### src/rtl/demux_1to2_stream.sv
// ---------------------------------------------------------------------------
// demux_1to2_stream
//
// Registered 1-to-2 stream demultiplexer. One valid/ready input stream is
// steered packet-by-packet to output A or output B. The route is taken from
// s_sel on the first beat of a packet and held until the beat carrying
// s_last is accepted. Each output has a one-entry register stage and a
// wrapping completed-packet counter.
//
// Ports:
//   clk, rst                 - rising-edge clock, async active-high reset
//   s_data/s_last/s_sel      - input beat, last flag, route (first beat only)
//   s_valid/s_ready          - input handshake
//   a_data/a_last/a_valid    - output A beat, a_ready is its backpressure
//   b_data/b_last/b_valid    - output B beat, b_ready is its backpressure
//   a_pkt_cnt/b_pkt_cnt      - packets completed on A / B (wrap silently)
// ---------------------------------------------------------------------------
module demux_1to2_stream #(
  parameter int WIDTH     = 8,
  parameter int CNT_WIDTH = 16
) (
  input  logic                 clk,
  input  logic                 rst,
  input  logic [WIDTH-1:0]     s_data,
  input  logic                 s_last,
  input  logic                 s_sel,
  input  logic                 s_valid,
  output logic                 s_ready,
  output logic [WIDTH-1:0]     a_data,
  output logic                 a_last,
  output logic                 a_valid,
  input  logic                 a_ready,
  output logic [WIDTH-1:0]     b_data,
  output logic                 b_last,
  output logic                 b_valid,
  input  logic                 b_ready,
  output logic [CNT_WIDTH-1:0] a_pkt_cnt,
  output logic [CNT_WIDTH-1:0] b_pkt_cnt
);

  typedef enum logic [1:0] {
    IDLE   = 2'd0,
    LOCK_A = 2'd1,
    LOCK_B = 2'd2
  } state_t;

  state_t               state_q, state_d;

  logic                 a_valid_q, a_valid_d;
  logic [WIDTH-1:0]     a_data_q,  a_data_d;
  logic                 a_last_q,  a_last_d;
  logic                 b_valid_q, b_valid_d;
  logic [WIDTH-1:0]     b_data_q,  b_data_d;
  logic                 b_last_q,  b_last_d;
  logic [CNT_WIDTH-1:0] a_cnt_q,   a_cnt_d;
  logic [CNT_WIDTH-1:0] b_cnt_q,   b_cnt_d;

  logic                 dst_b;
  logic                 accept;

  // Destination: follows s_sel only between packets; once a packet has
  // started the locked side wins and s_sel is ignored.
  always_comb begin
    dst_b = s_sel;
    case (state_q)
      LOCK_A:  dst_b = 1'b0;
      LOCK_B:  dst_b = 1'b1;
      default: dst_b = s_sel;
    endcase
  end

  // Ready looks only at the destination register, so a stalled consumer on
  // the other side never blocks this packet.
  assign s_ready = dst_b ? (!b_valid_q || b_ready) : (!a_valid_q || a_ready);
  assign accept  = s_valid && s_ready;

  always_comb begin
    state_d   = state_q;
    a_valid_d = a_valid_q;
    a_data_d  = a_data_q;
    a_last_d  = a_last_q;
    b_valid_d = b_valid_q;
    b_data_d  = b_data_q;
    b_last_d  = b_last_q;
    a_cnt_d   = a_cnt_q;
    b_cnt_d   = b_cnt_q;

    if (accept) begin
      if (s_last) begin
        state_d = IDLE;
      end else begin
        state_d = dst_b ? LOCK_B : LOCK_A;
      end
    end

    // A load wins over a drain in the same cycle: the new beat replaces the
    // one leaving, so valid stays high.
    if (accept && !dst_b) begin
      a_valid_d = 1'b1;
      a_data_d  = s_data;
      a_last_d  = s_last;
    end else if (a_ready) begin
      a_valid_d = 1'b0;
    end

    if (accept && dst_b) begin
      b_valid_d = 1'b1;
      b_data_d  = s_data;
      b_last_d  = s_last;
    end else if (b_ready) begin
      b_valid_d = 1'b0;
    end

    // Counters look at the beat leaving the register, independent of any
    // beat being loaded behind it.
    if (a_valid_q && a_ready && a_last_q) begin
      a_cnt_d = a_cnt_q + 1'b1;
    end
    if (b_valid_q && b_ready && b_last_q) begin
      b_cnt_d = b_cnt_q + 1'b1;
    end
  end

  // Route FSM, output registers and counters share one register block; a
  // reset drops the route lock and any held beats.
  always_ff @(posedge clk or posedge rst) begin
    if (rst) begin
      state_q   <= IDLE;
      a_valid_q <= 1'b0;
      a_data_q  <= '0;
      a_last_q  <= 1'b0;
      b_valid_q <= 1'b0;
      b_data_q  <= '0;
      b_last_q  <= 1'b0;
      a_cnt_q   <= '0;
      b_cnt_q   <= '0;
    end else begin
      state_q   <= state_d;
      a_valid_q <= a_valid_d;
      a_data_q  <= a_data_d;
      a_last_q  <= a_last_d;
      b_valid_q <= b_valid_d;
      b_data_q  <= b_data_d;
      b_last_q  <= b_last_d;
      a_cnt_q   <= a_cnt_d;
      b_cnt_q   <= b_cnt_d;
    end
  end

  assign a_valid   = a_valid_q;
  assign a_data    = a_data_q;
  assign a_last    = a_last_q;
  assign b_valid   = b_valid_q;
  assign b_data    = b_data_q;
  assign b_last    = b_last_q;
  assign a_pkt_cnt = a_cnt_q;
  assign b_pkt_cnt = b_cnt_q;

endmodule

### config.mk
export PLATFORM = asap7
export DESIGN_NAME = demux_1to2_stream
export DESIGN_NICKNAME = d
export VERILOG_FILES = /design/src/rtl/demux_1to2_stream.sv
export SDC_FILE = /design/constraint.sdc
export NUM_CORES = 1
export LEC_CHECK = 0
export ABC_AREA = 1
export BUFFER_PORTS_ARGS = -buffer_cell BUFx2_ASAP7_75t_R
export CORE_ASPECT_RATIO = 1.75
export CORE_MARGIN = 2.5
export CORE_UTILIZATION = 57
export CORNER = BC
export CTS_BUF_LIST = BUFx4_ASAP7_75t_R
export CTS_CLUSTER_DIAMETER = 25
export CTS_CLUSTER_SIZE = 10
export DETAILED_ROUTE_END_ITERATION = 7
export HOLD_SLACK_MARGIN = 8.0
export PLACE_DENSITY = 0.83
export REMOVE_ABC_BUFFERS = 1
export SYNTH_ARGS = -nofsm -noshare
export SYNTH_HDL_FRONTEND = slang
export SYNTH_SLANG_ARGS = --single-unit
### constraint.sdc
# times in ps, capacitances in fF
create_clock -name clk -period 180 [get_ports clk]
set_input_delay 27 -clock clk [delete_from_list [all_inputs] [get_ports clk]]
set_output_delay 27 -clock clk [all_outputs]
set_load 1 [all_outputs]
==> impl_metrics.tcl, run 1 <==
set metrics [dict create \
    utilization_pct 79.2 \
    place_congestion 0.513 \
    dp_hpwl_um 680 \
    max_freq_ghz 5.19 \
    min_period_ps 193 \
    cts_root_buffer "BUFx4" \
    die_area_um2 191 \
    ys_warn_count 1 \
    htree_levels 2 \
    totalPowerFinal_mw 1.88 \
    tightest_slew_ps 120 \
    cp.arrival_ps 166 \
    clk_latency_ps 45 \
    hold_violations 0 \
    clk_transition_reported_paths_ps 23 \
    p_comb_share_pct 47.4 \
    r2r-end "a_data[6]" \
    end_kind "output pin" \
    synth.area.top_cells "DFFASRHQNx1 48%, NAND2x1 8.5%, NOR2x1 8.1%" \
    vias 2934 \
    cp_slowest_cell "DFFASRHQNx1" \
    ys_ff_latch 54 \
    ys_seq_area_share_pct 47.6 \
    drtPass1Iterations 3 \
    worst_r2r_path_depth 9 \
    synth.most_common_cell "INVx1" \
    drcViolationCount 0 \
    grt_max_degree 55 \
    netlist_top_cells_count "55 x INVx1, 54 x DFFASRHQNx1, 42 x NAND2x1" \
    synth_top_area_share_pct 47.6 \
    holdPathEnd "b_data[1]" \
    finalCritPeriodShare_pct 107 \
    power_frac_seq_pct 41.3 \
    initial_core_util_pct 60.0 \
    p_leak_nw 28.9 \
    numCtsBuffers 5 \
    syn_to_final_growth_pct 32.1 \
    setup_viol 10 \
    p_clk_share_pct 11.3 \
    ant_nets 0 \
    slew_headroom_pct 62.5 \
    netlist_instances 294 \
    vias_per_cell 5.36 \
    worstReg2RegStart "state_q[1]" \
    min_path_cells 4 \
    fill_cells 343 \
    cap_violations 0 \
    worstPathRequired_ps 153 \
    async_reset_ff_share_pct 100 \
    nets 480 \
    postRouteWirelength_um 892 \
    setup_ws_ps -12.7 \
    crit_type "reg -> out" \
    slew_viol_final 0 \
    cp_slowest_stage_delay_ps 46 \
    rows 41 \
    p_int_mw 1.14 \
    rsz0062_at_grt "yes" \
    first_iter_violations 61 \
    p_sw_mw 0.739 \
    cts.sinks 54 \
    overflow 0 \
    powerDensity_mw_per_mm2 33100 \
    hold_path.class "in -> reg" \
    min_from "s_data[1]" \
    cp_cell_sequence "INVx1, MAJx2, NOR2x2, INVx2, NAND2x1, BUFx3" \
    outcome "finished with violations" \
    synth_flop_cell "DFFASRHQNx1" \
    syn_avg_cell_area_um2 0.146 \
    start_kind "register" \
    switching_share_pct 39.3 \
    pin_count 68 \
    crit_fanout 3 \
    die-height_um 16.5 \
    coreArea_um2 71.7 \
    yosys.area.top_type "DFFASRHQNx1" \
    grt_pass1_wl_mm 1.38 \
    drive_gt1_share_pct 36.8 \
    cts_tree "built" \
    violations "setup timing" \
    grt_pass1_vias 2849 \
    grt_usage_pct 5.59 \
    die_width_um 11.6 \
    synth_area_um2 43.0 \
    cts_buffer_depth 2 \
    finalClockSkew_ps 3.77 \
    yosysUniqueCellTypes 30 \
    port_buffers 67 \
    avgRoutedWirePerCell_um 1.63 \
    antenna_cells 0 \
    peakVddDrop_mv 8.18 \
    rrSetupSlack_ps -10 \
]
cell type report:
type,instances,area (µm²),share of cell area (%)
clock buffer,5,0.510,0.898
clock inverter,2,0.131,0.231
inverter,63,2.95,5.18
multi-input combinational,171,18.9,33.3
sequential,54,20.5,36.0
tap,82,2.39,4.21
tie,54,2.36,4.16
timing repair buffer,116,9.08,16.0
layer usage:
| metal | wire, µm | track usage, % | vias up |
|---|---|---|---|
| M3 | 497 | 12.5 | 160 |
| M2 | 249 | 9.26 | 1574 |
| M7 | 0 | 0 | - |
| M5 | 35 | 1.67 | 2 |
| M1 | - | - | 1154 |
| M6 | 0 | 0 | 0 |
| M4 | 109 | 3.69 | 44 |
registers in the layout, indices dropped and copies added, names as in the netlist:
name / flops
a_pkt_cnt: 16
a_data: 8
b_valid: 1
b_pkt_cnt: 16
state_q: 2
b_data: 8
b_last: 1
a_last: 1
a_valid: 1
kinds of logic after synthesis:
group                    synth area share (%)
AND/OR/NAND/NOR                          26.7
other                                   0.102
flip-flops                               47.6
buffers and inverters                    8.81
AO/OA/AOI/OAI                            9.73
XOR/XNOR                                 6.74
adder cells (fa/ha/maj)                 0.305
how the worst max path moves through the flow:
stage	start	to	slack, ps
finish	state_q[1]	s_ready	-13
global route	state_q[1]	s_ready	-17
CTS	state_q[1]	s_ready	-10
detailed placement	state_q[1]	a_data[6]	6
global placement	state_q[1]	a_data[5]	13
floorplan	state_q[0]	b_data[0]	12
placed cells by master, fill, tap and decap left out, types with 4 or more instances in the layout:
cell          n
BUFx3        23
AND3x1        6
XOR2x2       17
AND2x2        4
OAI21x1      14
NAND2x2       5
NOR2x1       40
INVx2         7
BUFx4         5
DFFASRHQNx1  54
NOR2x2        7
NOR3x1        4
AOI21x1      17
INVx1        54
BUFx2        89
NAND2x1      41
BUFx6f        4
TIEHIx1      54
critical path: cells and delay by family, from the launching register on:
family        cells  cell delay [ps]
fa+ha+maj         1               26
simple gates      2               19
flops             1               46
buf+inv           3               28
stage by stage:
stage | TNS [ps] | area, µm² | hold slack, ps | instances | setup slack (ps)
6_report | -75.0 | 56.8 | 9.12 | 547 | -12.7
3_5_place_dp | 0 | 52.8 | 38.2 | 501 | 6.50
3_3_place_gp | 0 | 52.8 | 37.8 | 501 | 13.1
2_1_floorplan | 0 | 44.5 | 27.0 | 341 | 12.0
4_1_cts | -46.3 | 55.5 | 8.02 | 535 | -10.2
5_1_grt | -106 | 56.8 | 8.47 | 547 | -16.7
power groups by stage:
stage | combinational, mW | sequential, mW | clock, mW
final | 0.890 | 0.776 | 0.213
after global routing | 0.939 | 0.786 | 0.226
after CTS | 0.825 | 0.776 | 0.215
after detailed placement | 0.777 | 0.793 | 0
after global placement | 0.767 | 0.790 | 0
after floorplan | 0.501 | 0.785 | 0
timing repair:
item | CTS | global route
endpoints found under the setup margin | 1 | 10
setup buffers | 5 | 11
gates resized for setup | 3 | 3
hold buffers | 23 | 0
pin swaps | 2 | 2
endpoints found under the hold margin | 21 | 0
cloned | 0 | 1
Power figures use the tool's default switching activity.
==> run 2: changes to the inputs <==
--- a/config.mk
+++ b/config.mk
@@ -13,11 +13,12 @@
 export CORNER = BC
 export CTS_BUF_LIST = BUFx4_ASAP7_75t_R
 export CTS_CLUSTER_DIAMETER = 25
-export CTS_CLUSTER_SIZE = 10
+export CTS_CLUSTER_SIZE = 30
 export DETAILED_ROUTE_END_ITERATION = 7
 export HOLD_SLACK_MARGIN = 8.0
 export PLACE_DENSITY = 0.83
 export REMOVE_ABC_BUFFERS = 1
+export SKIP_CTS_REPAIR_TIMING = 1
 export SYNTH_ARGS = -nofsm -noshare
 export SYNTH_HDL_FRONTEND = slang
 export SYNTH_SLANG_ARGS = --single-unit
==> run 2 against run 1 <==
  * The run still ends with setup timing unresolved
  * First-iteration DRC count shrank 9.8%
  * Sequential share of layout area hardly changed
  * Cell count increased by 0.18%
  * Fmax decreased by 2.0%
  * Sequential power is essentially flat
  * Critical endpoint unchanged
  * Wire length grew 2.2%
  * Clock skew shrank 0.67 ps
==> impl_metrics.tcl, run 2 (synthesis gave the netlist of run 1 again) <==
set metrics [dict create \
    grt_pass1_vias 2682 \
    clk_transition_reported_paths_ps 22 \
    end_kind "output pin" \
    placed_cells 501 \
    crit_type "reg -> out" \
    cts_buffer_depth 2 \
    rrSetupSlack_ps -2 \
    antenna_cells 0 \
    r2r-end "a_last" \
    syn_to_final_growth_pct 32.1 \
    cts_tree "built" \
    cp.arrival_ps 170 \
    clk_latency_ps 45 \
    cap_violations 0 \
    slew_headroom_pct 62.3 \
    die-height_um 16.5 \
    finalCritPeriodShare_pct 109 \
    start_kind "register" \
    slew_viol_final 0 \
    die_width_um 11.6 \
    final_cell_mix "90 x BUFx2, 54 x INVx1, 54 x DFFASRHQNx1, 54 x TIEHIx1, 41 x NAND2x1" \
    initial_core_util_pct 60.0 \
    vias 2962 \
    drcViolationCount 0 \
    hold_slack_ps 9.37 \
    first_iter_violations 55 \
    cts_root_buffer "BUFx4" \
    final_common_cell "BUFx2" \
    die_area_um2 191 \
    max_freq_ghz 5.08 \
    ant_nets 0 \
    hold_violations 0 \
    postRouteWirelength_um 912 \
    place_congestion 0.513 \
    outcome "finished with violations" \
    setup_ws_ps -16.7 \
    fin_cells 548 \
    powerDensity_mw_per_mm2 32700 \
    avgRoutedWirePerCell_um 1.66 \
    nets 481 \
    grt_usage_pct 5.29 \
    vias_per_cell 5.41 \
    finalClockSkew_ps 3.11 \
    violations "setup timing" \
    p_leak_nw 29.1 \
    coreArea_um2 71.7 \
    cts.sinks 54 \
    worstPathRequired_ps 153 \
    rsz0062_at_grt "yes" \
    htree_levels 2 \
    rows 41 \
    numCtsBuffers 5 \
    grt_pass1_wl_mm 1.30 \
    dp_hpwl_um 680 \
    m3_length_um 518 \
    pin_count 68 \
    tightest_slew_ps 121 \
    grt_max_degree 55 \
    crit_fanout 3 \
    wl_m2_um 247 \
    endpoint "s_ready" \
    worstSetupStartpoint "state_q[1]" \
    overflow 0 \
    worst_r2r_path_depth 8 \
    port_buffers 67 \
    m4_length_um 112 \
    setup_viol 3 \
    drtPass1Iterations 4 \
    hold_path.class "in -> reg" \
    worstReg2RegStart "state_q[1]" \
    drive_gt1_share_pct 36.9 \
    min_period_ps 197 \
    peakVddDrop_mv 7.74 \
]
-- run 2: layer usage --
layer	GRT usage (%)	vias up
M7	0	-
M6	0	0
M5	1.65	2
M4	3.74	40
M3	11.7	166
M2	8.75	1598
M1	-	1156
-- run 2: cell type report --
class	count	area (µm²)
Inverter	63	2.95
Clock inverter	2	0.131
Fill cell	340	14.9
Multi-Input combinational cell	171	18.9
Timing Repair Buffer	117	9.10
Tap cell	82	2.39
Tie cell	54	2.36
Sequential cell	54	20.5
Clock buffer	5	0.510
-- run 2: power breakdown --
group	switching (mW)	leakage [nW]	internal (mW)	total, mW
logic	0.442	22.4	0.429	0.871
registers	0.154	6.28	0.623	0.776
clock network	0.140	0.462	0.0722	0.212
-- run 2: how the worst min path moves through the flow --
stage / depth (start not counted) / start / to
final: 4 / s_data[5] / b_data[5]
after global routing: 3 / a_ready / a_pkt_cnt[0]
after CTS: 3 / s_data[2] / a_data[2]
after detailed placement: 1 / b_data[0] / b_data[0]
after global placement: 1 / state_q[1] / state_q[1]
after floorplan: 2 / s_data[0] / a_data[0]
-- run 2: stage by stage --
stage / power (mW) / util (%) / setup WS [ps] / setup TNS (ps) / instance area (µm²)
global route: 1.94 / 79.2 / -22.2 / -38.8 / 56.8
global placement: 1.56 / 73.6 / 13.1 / 0 / 52.8
detailed placement: 1.57 / 73.6 / 6.50 / 0 / 52.8
finish: 1.86 / 79.2 / -16.7 / -19.1 / 56.8
floorplan: 1.29 / - / 12.0 / 0 / 44.5
CTS: 1.77 / 74.5 / -30.1 / -30.1 / 53.4
-- run 2: worst max-delay path, stage by stage, from the launching register on --
cell	delay [ps]
DFFASRHQNx1	46
INVx1	7
MAJx2	26
NAND2x2	12
BUFx3	14
NAND2x1	6
BUFx3	13
==> run 3: changes to the inputs <==
--- a/config.mk
+++ b/config.mk
@@ -9,14 +9,14 @@
 export BUFFER_PORTS_ARGS = -buffer_cell BUFx2_ASAP7_75t_R
 export CORE_ASPECT_RATIO = 1.75
 export CORE_MARGIN = 2.5
-export CORE_UTILIZATION = 57
+export CORE_UTILIZATION = 46
 export CORNER = BC
 export CTS_BUF_LIST = BUFx4_ASAP7_75t_R
 export CTS_CLUSTER_DIAMETER = 25
 export CTS_CLUSTER_SIZE = 30
 export DETAILED_ROUTE_END_ITERATION = 7
 export HOLD_SLACK_MARGIN = 8.0
-export PLACE_DENSITY = 0.83
+export PLACE_DENSITY = 0.73
 export REMOVE_ABC_BUFFERS = 1
 export SKIP_CTS_REPAIR_TIMING = 1
 export SYNTH_ARGS = -nofsm -noshare
==> run 3 against run 2 <==
  * The flow still finishes with violations (setup timing)
  * Clock skew is 0.15 ps higher
  * Via count is 2.0% lower
  * Setup slack better by 4.9 ps
  * Utilization is 16 points lower
  * Clock power is 14% higher
  * Total power is 0.60% higher
  * Critical endpoint unchanged
==> impl_metrics.tcl, run 3 (synthesis gave the netlist of run 1 again) <==
set metrics [dict create \
    cp_slowest_stage_delay_ps 46 \
    fin_tns_setup_ps -11.8 \
    powerDensity_mw_per_mm2 32800 \
    worstPathRequired_ps 153 \
    clk_transition_reported_paths_ps 23 \
    postRouteWirelength_um 903 \
    switching_share_pct 40.1 \
    final_common_cell "BUFx2" \
    p_sw_mw 0.751 \
    fill_cells 481 \
    drcViolationCount 0 \
    grt_max_degree 55 \
    setup_viol 1 \
    crit_fanout 3 \
    first_iter_violations 65 \
    initial_core_util_pct 47.9 \
    vias_per_cell 5.24 \
    syn_to_final_growth_pct 32.7 \
    outcome "finished with violations" \
    crit_type "reg -> out" \
    p_comb_share_pct 45.7 \
    finalCritPeriodShare_pct 107 \
    htree_levels 2 \
    pin_count 68 \
    port_buffers 67 \
    cts_root_buffer "BUFx4" \
    p_int_mw 1.12 \
    drtPass1Iterations 4 \
    slew_viol_final 0 \
    overflow 0 \
    worstReg2RegStart "state_q[1]" \
    placed_cells 509 \
    avgRoutedWirePerCell_um 1.63 \
    dp_hpwl_um 713 \
    numCtsBuffers 5 \
    rsz0062_at_grt "yes" \
    die_width_um 12.3 \
    p_leak_nw 28.8 \
    power_frac_seq_pct 41.4 \
    tightest_slew_ps 81.3 \
    cp.arrival_ps 165 \
    rows 46 \
    peakVddDrop_mv 6.95 \
    setup_ws_ps -11.8 \
    violations "setup timing" \
    max_freq_ghz 5.21 \
    grt_usage_pct 4.83 \
    clk_latency_ps 46 \
    grt_pass1_vias 2751 \
    grt_pass1_wl_mm 1.36 \
    cap_violations 0 \
    place_congestion 0.539 \
    cts_buffer_depth 2 \
    min_from "s_last" \
    min_period_ps 192 \
    start_kind "register" \
    final_cell_mix "88 x BUFx2, 54 x INVx1, 54 x DFFASRHQNx1, 54 x TIEHIx1, 41 x NAND2x1" \
    cp_slowest_cell "DFFASRHQNx1" \
    drive_gt1_share_pct 36.4 \
    worstSetupStartpoint "state_q[1]" \
    cp_cell_sequence "INVx1, MAJx2, NOR2x2, INVx2, NAND2x1, BUFx3" \
    vias 2903 \
    coreArea_um2 89.9 \
    nets 476 \
    cts_tree "built" \
    hold_violations 0 \
    cts.sinks 54 \
    slew_headroom_pct 74.6 \
    hold_path.class "in -> reg" \
    p_clk_share_pct 12.9 \
    fin_cells 554 \
    die_area_um2 219 \
    finalClockSkew_ps 3.25 \
    antenna_cells 0 \
    end_kind "output pin" \
    ant_nets 0 \
    die-height_um 17.8 \
]
[run 3: changes by cell type in the layout (fill, tap and decap cells not counted), sizes merged]
cell     change
CKINVDC      +1
BUF          -5
[run 3: cell type report]
class	instances	area, µm²	area share [%]
repair buffers	112	8.69	15.2
clock buffers	5	0.510	0.894
multi-input cells	171	18.9	33.2
inverters	63	2.95	5.16
well taps	92	2.68	4.70
tie cells	54	2.36	4.14
flip-flops and latches	54	20.5	35.9
clock inverters	3	0.496	0.868
[run 3: power by group through the flow]
stage	registers [mW]	logic [mW]	clock network, mW
after floorplan	0.785	0.501	0
after CTS	0.784	0.770	0.247
after detailed placement	0.797	0.767	0
after global routing	0.786	0.901	0.258
final	0.774	0.855	0.242
after global placement	0.793	0.757	0
[run 3: worst paths after layout]
kind | cells after the start | to | slack [ps]
max in group asynchronous | 4 | a_pkt_cnt[6] | 138
setup reg to reg | 8 | b_data[7] | 2
min in group asynchronous | 4 | a_last | 12
hold reg to reg | 1 | b_data[7] | 39
hold / removal | 4 | b_last | 10
setup / recovery | 6 | s_ready | -12
[run 3: critical path, delay by kind of cell (launching register included)]
| kind | cells | cell delay, ps |
|---|---|---|
| buffers and inverters | 3 | 28 |
| flip-flops | 1 | 46 |
| adder cells (fa/ha/maj) | 1 | 26 |
| AND/OR/NAND/NOR | 2 | 19 |
[run 3: metrics by stage]
stage | setup slack, ps | hold slack (ps) | area, µm² | total power, mW | util, %
after floorplan | 12.0 | 27.0 | 44.5 | 1.29 | -
after global placement | 12.6 | 37.9 | 53.0 | 1.55 | 58.9
after detailed placement | 6.40 | 38.3 | 53.0 | 1.56 | 58.9
after CTS | -25.6 | -8.47 | 54.0 | 1.80 | 60.0
after global routing | -17.1 | 8.85 | 57.1 | 1.95 | 63.5
final | -11.8 | 10.1 | 57.1 | 1.87 | 63.5
[run 3: per-layer routing]
metal | vias up | part of all wire [%] | global-route usage (%) | wire, µm
M2 | 1579 | 30 | 7.85 | 269
M1 | 1147 | - | - | -
M3 | 142 | 53 | 10.5 | 482
M4 | 35 | 14 | 3.69 | 122
M6 | 0 | 0 | 0 | 0
M5 | 0 | 3.1 | 1.50 | 28
M7 | - | 0 | 0 | 0
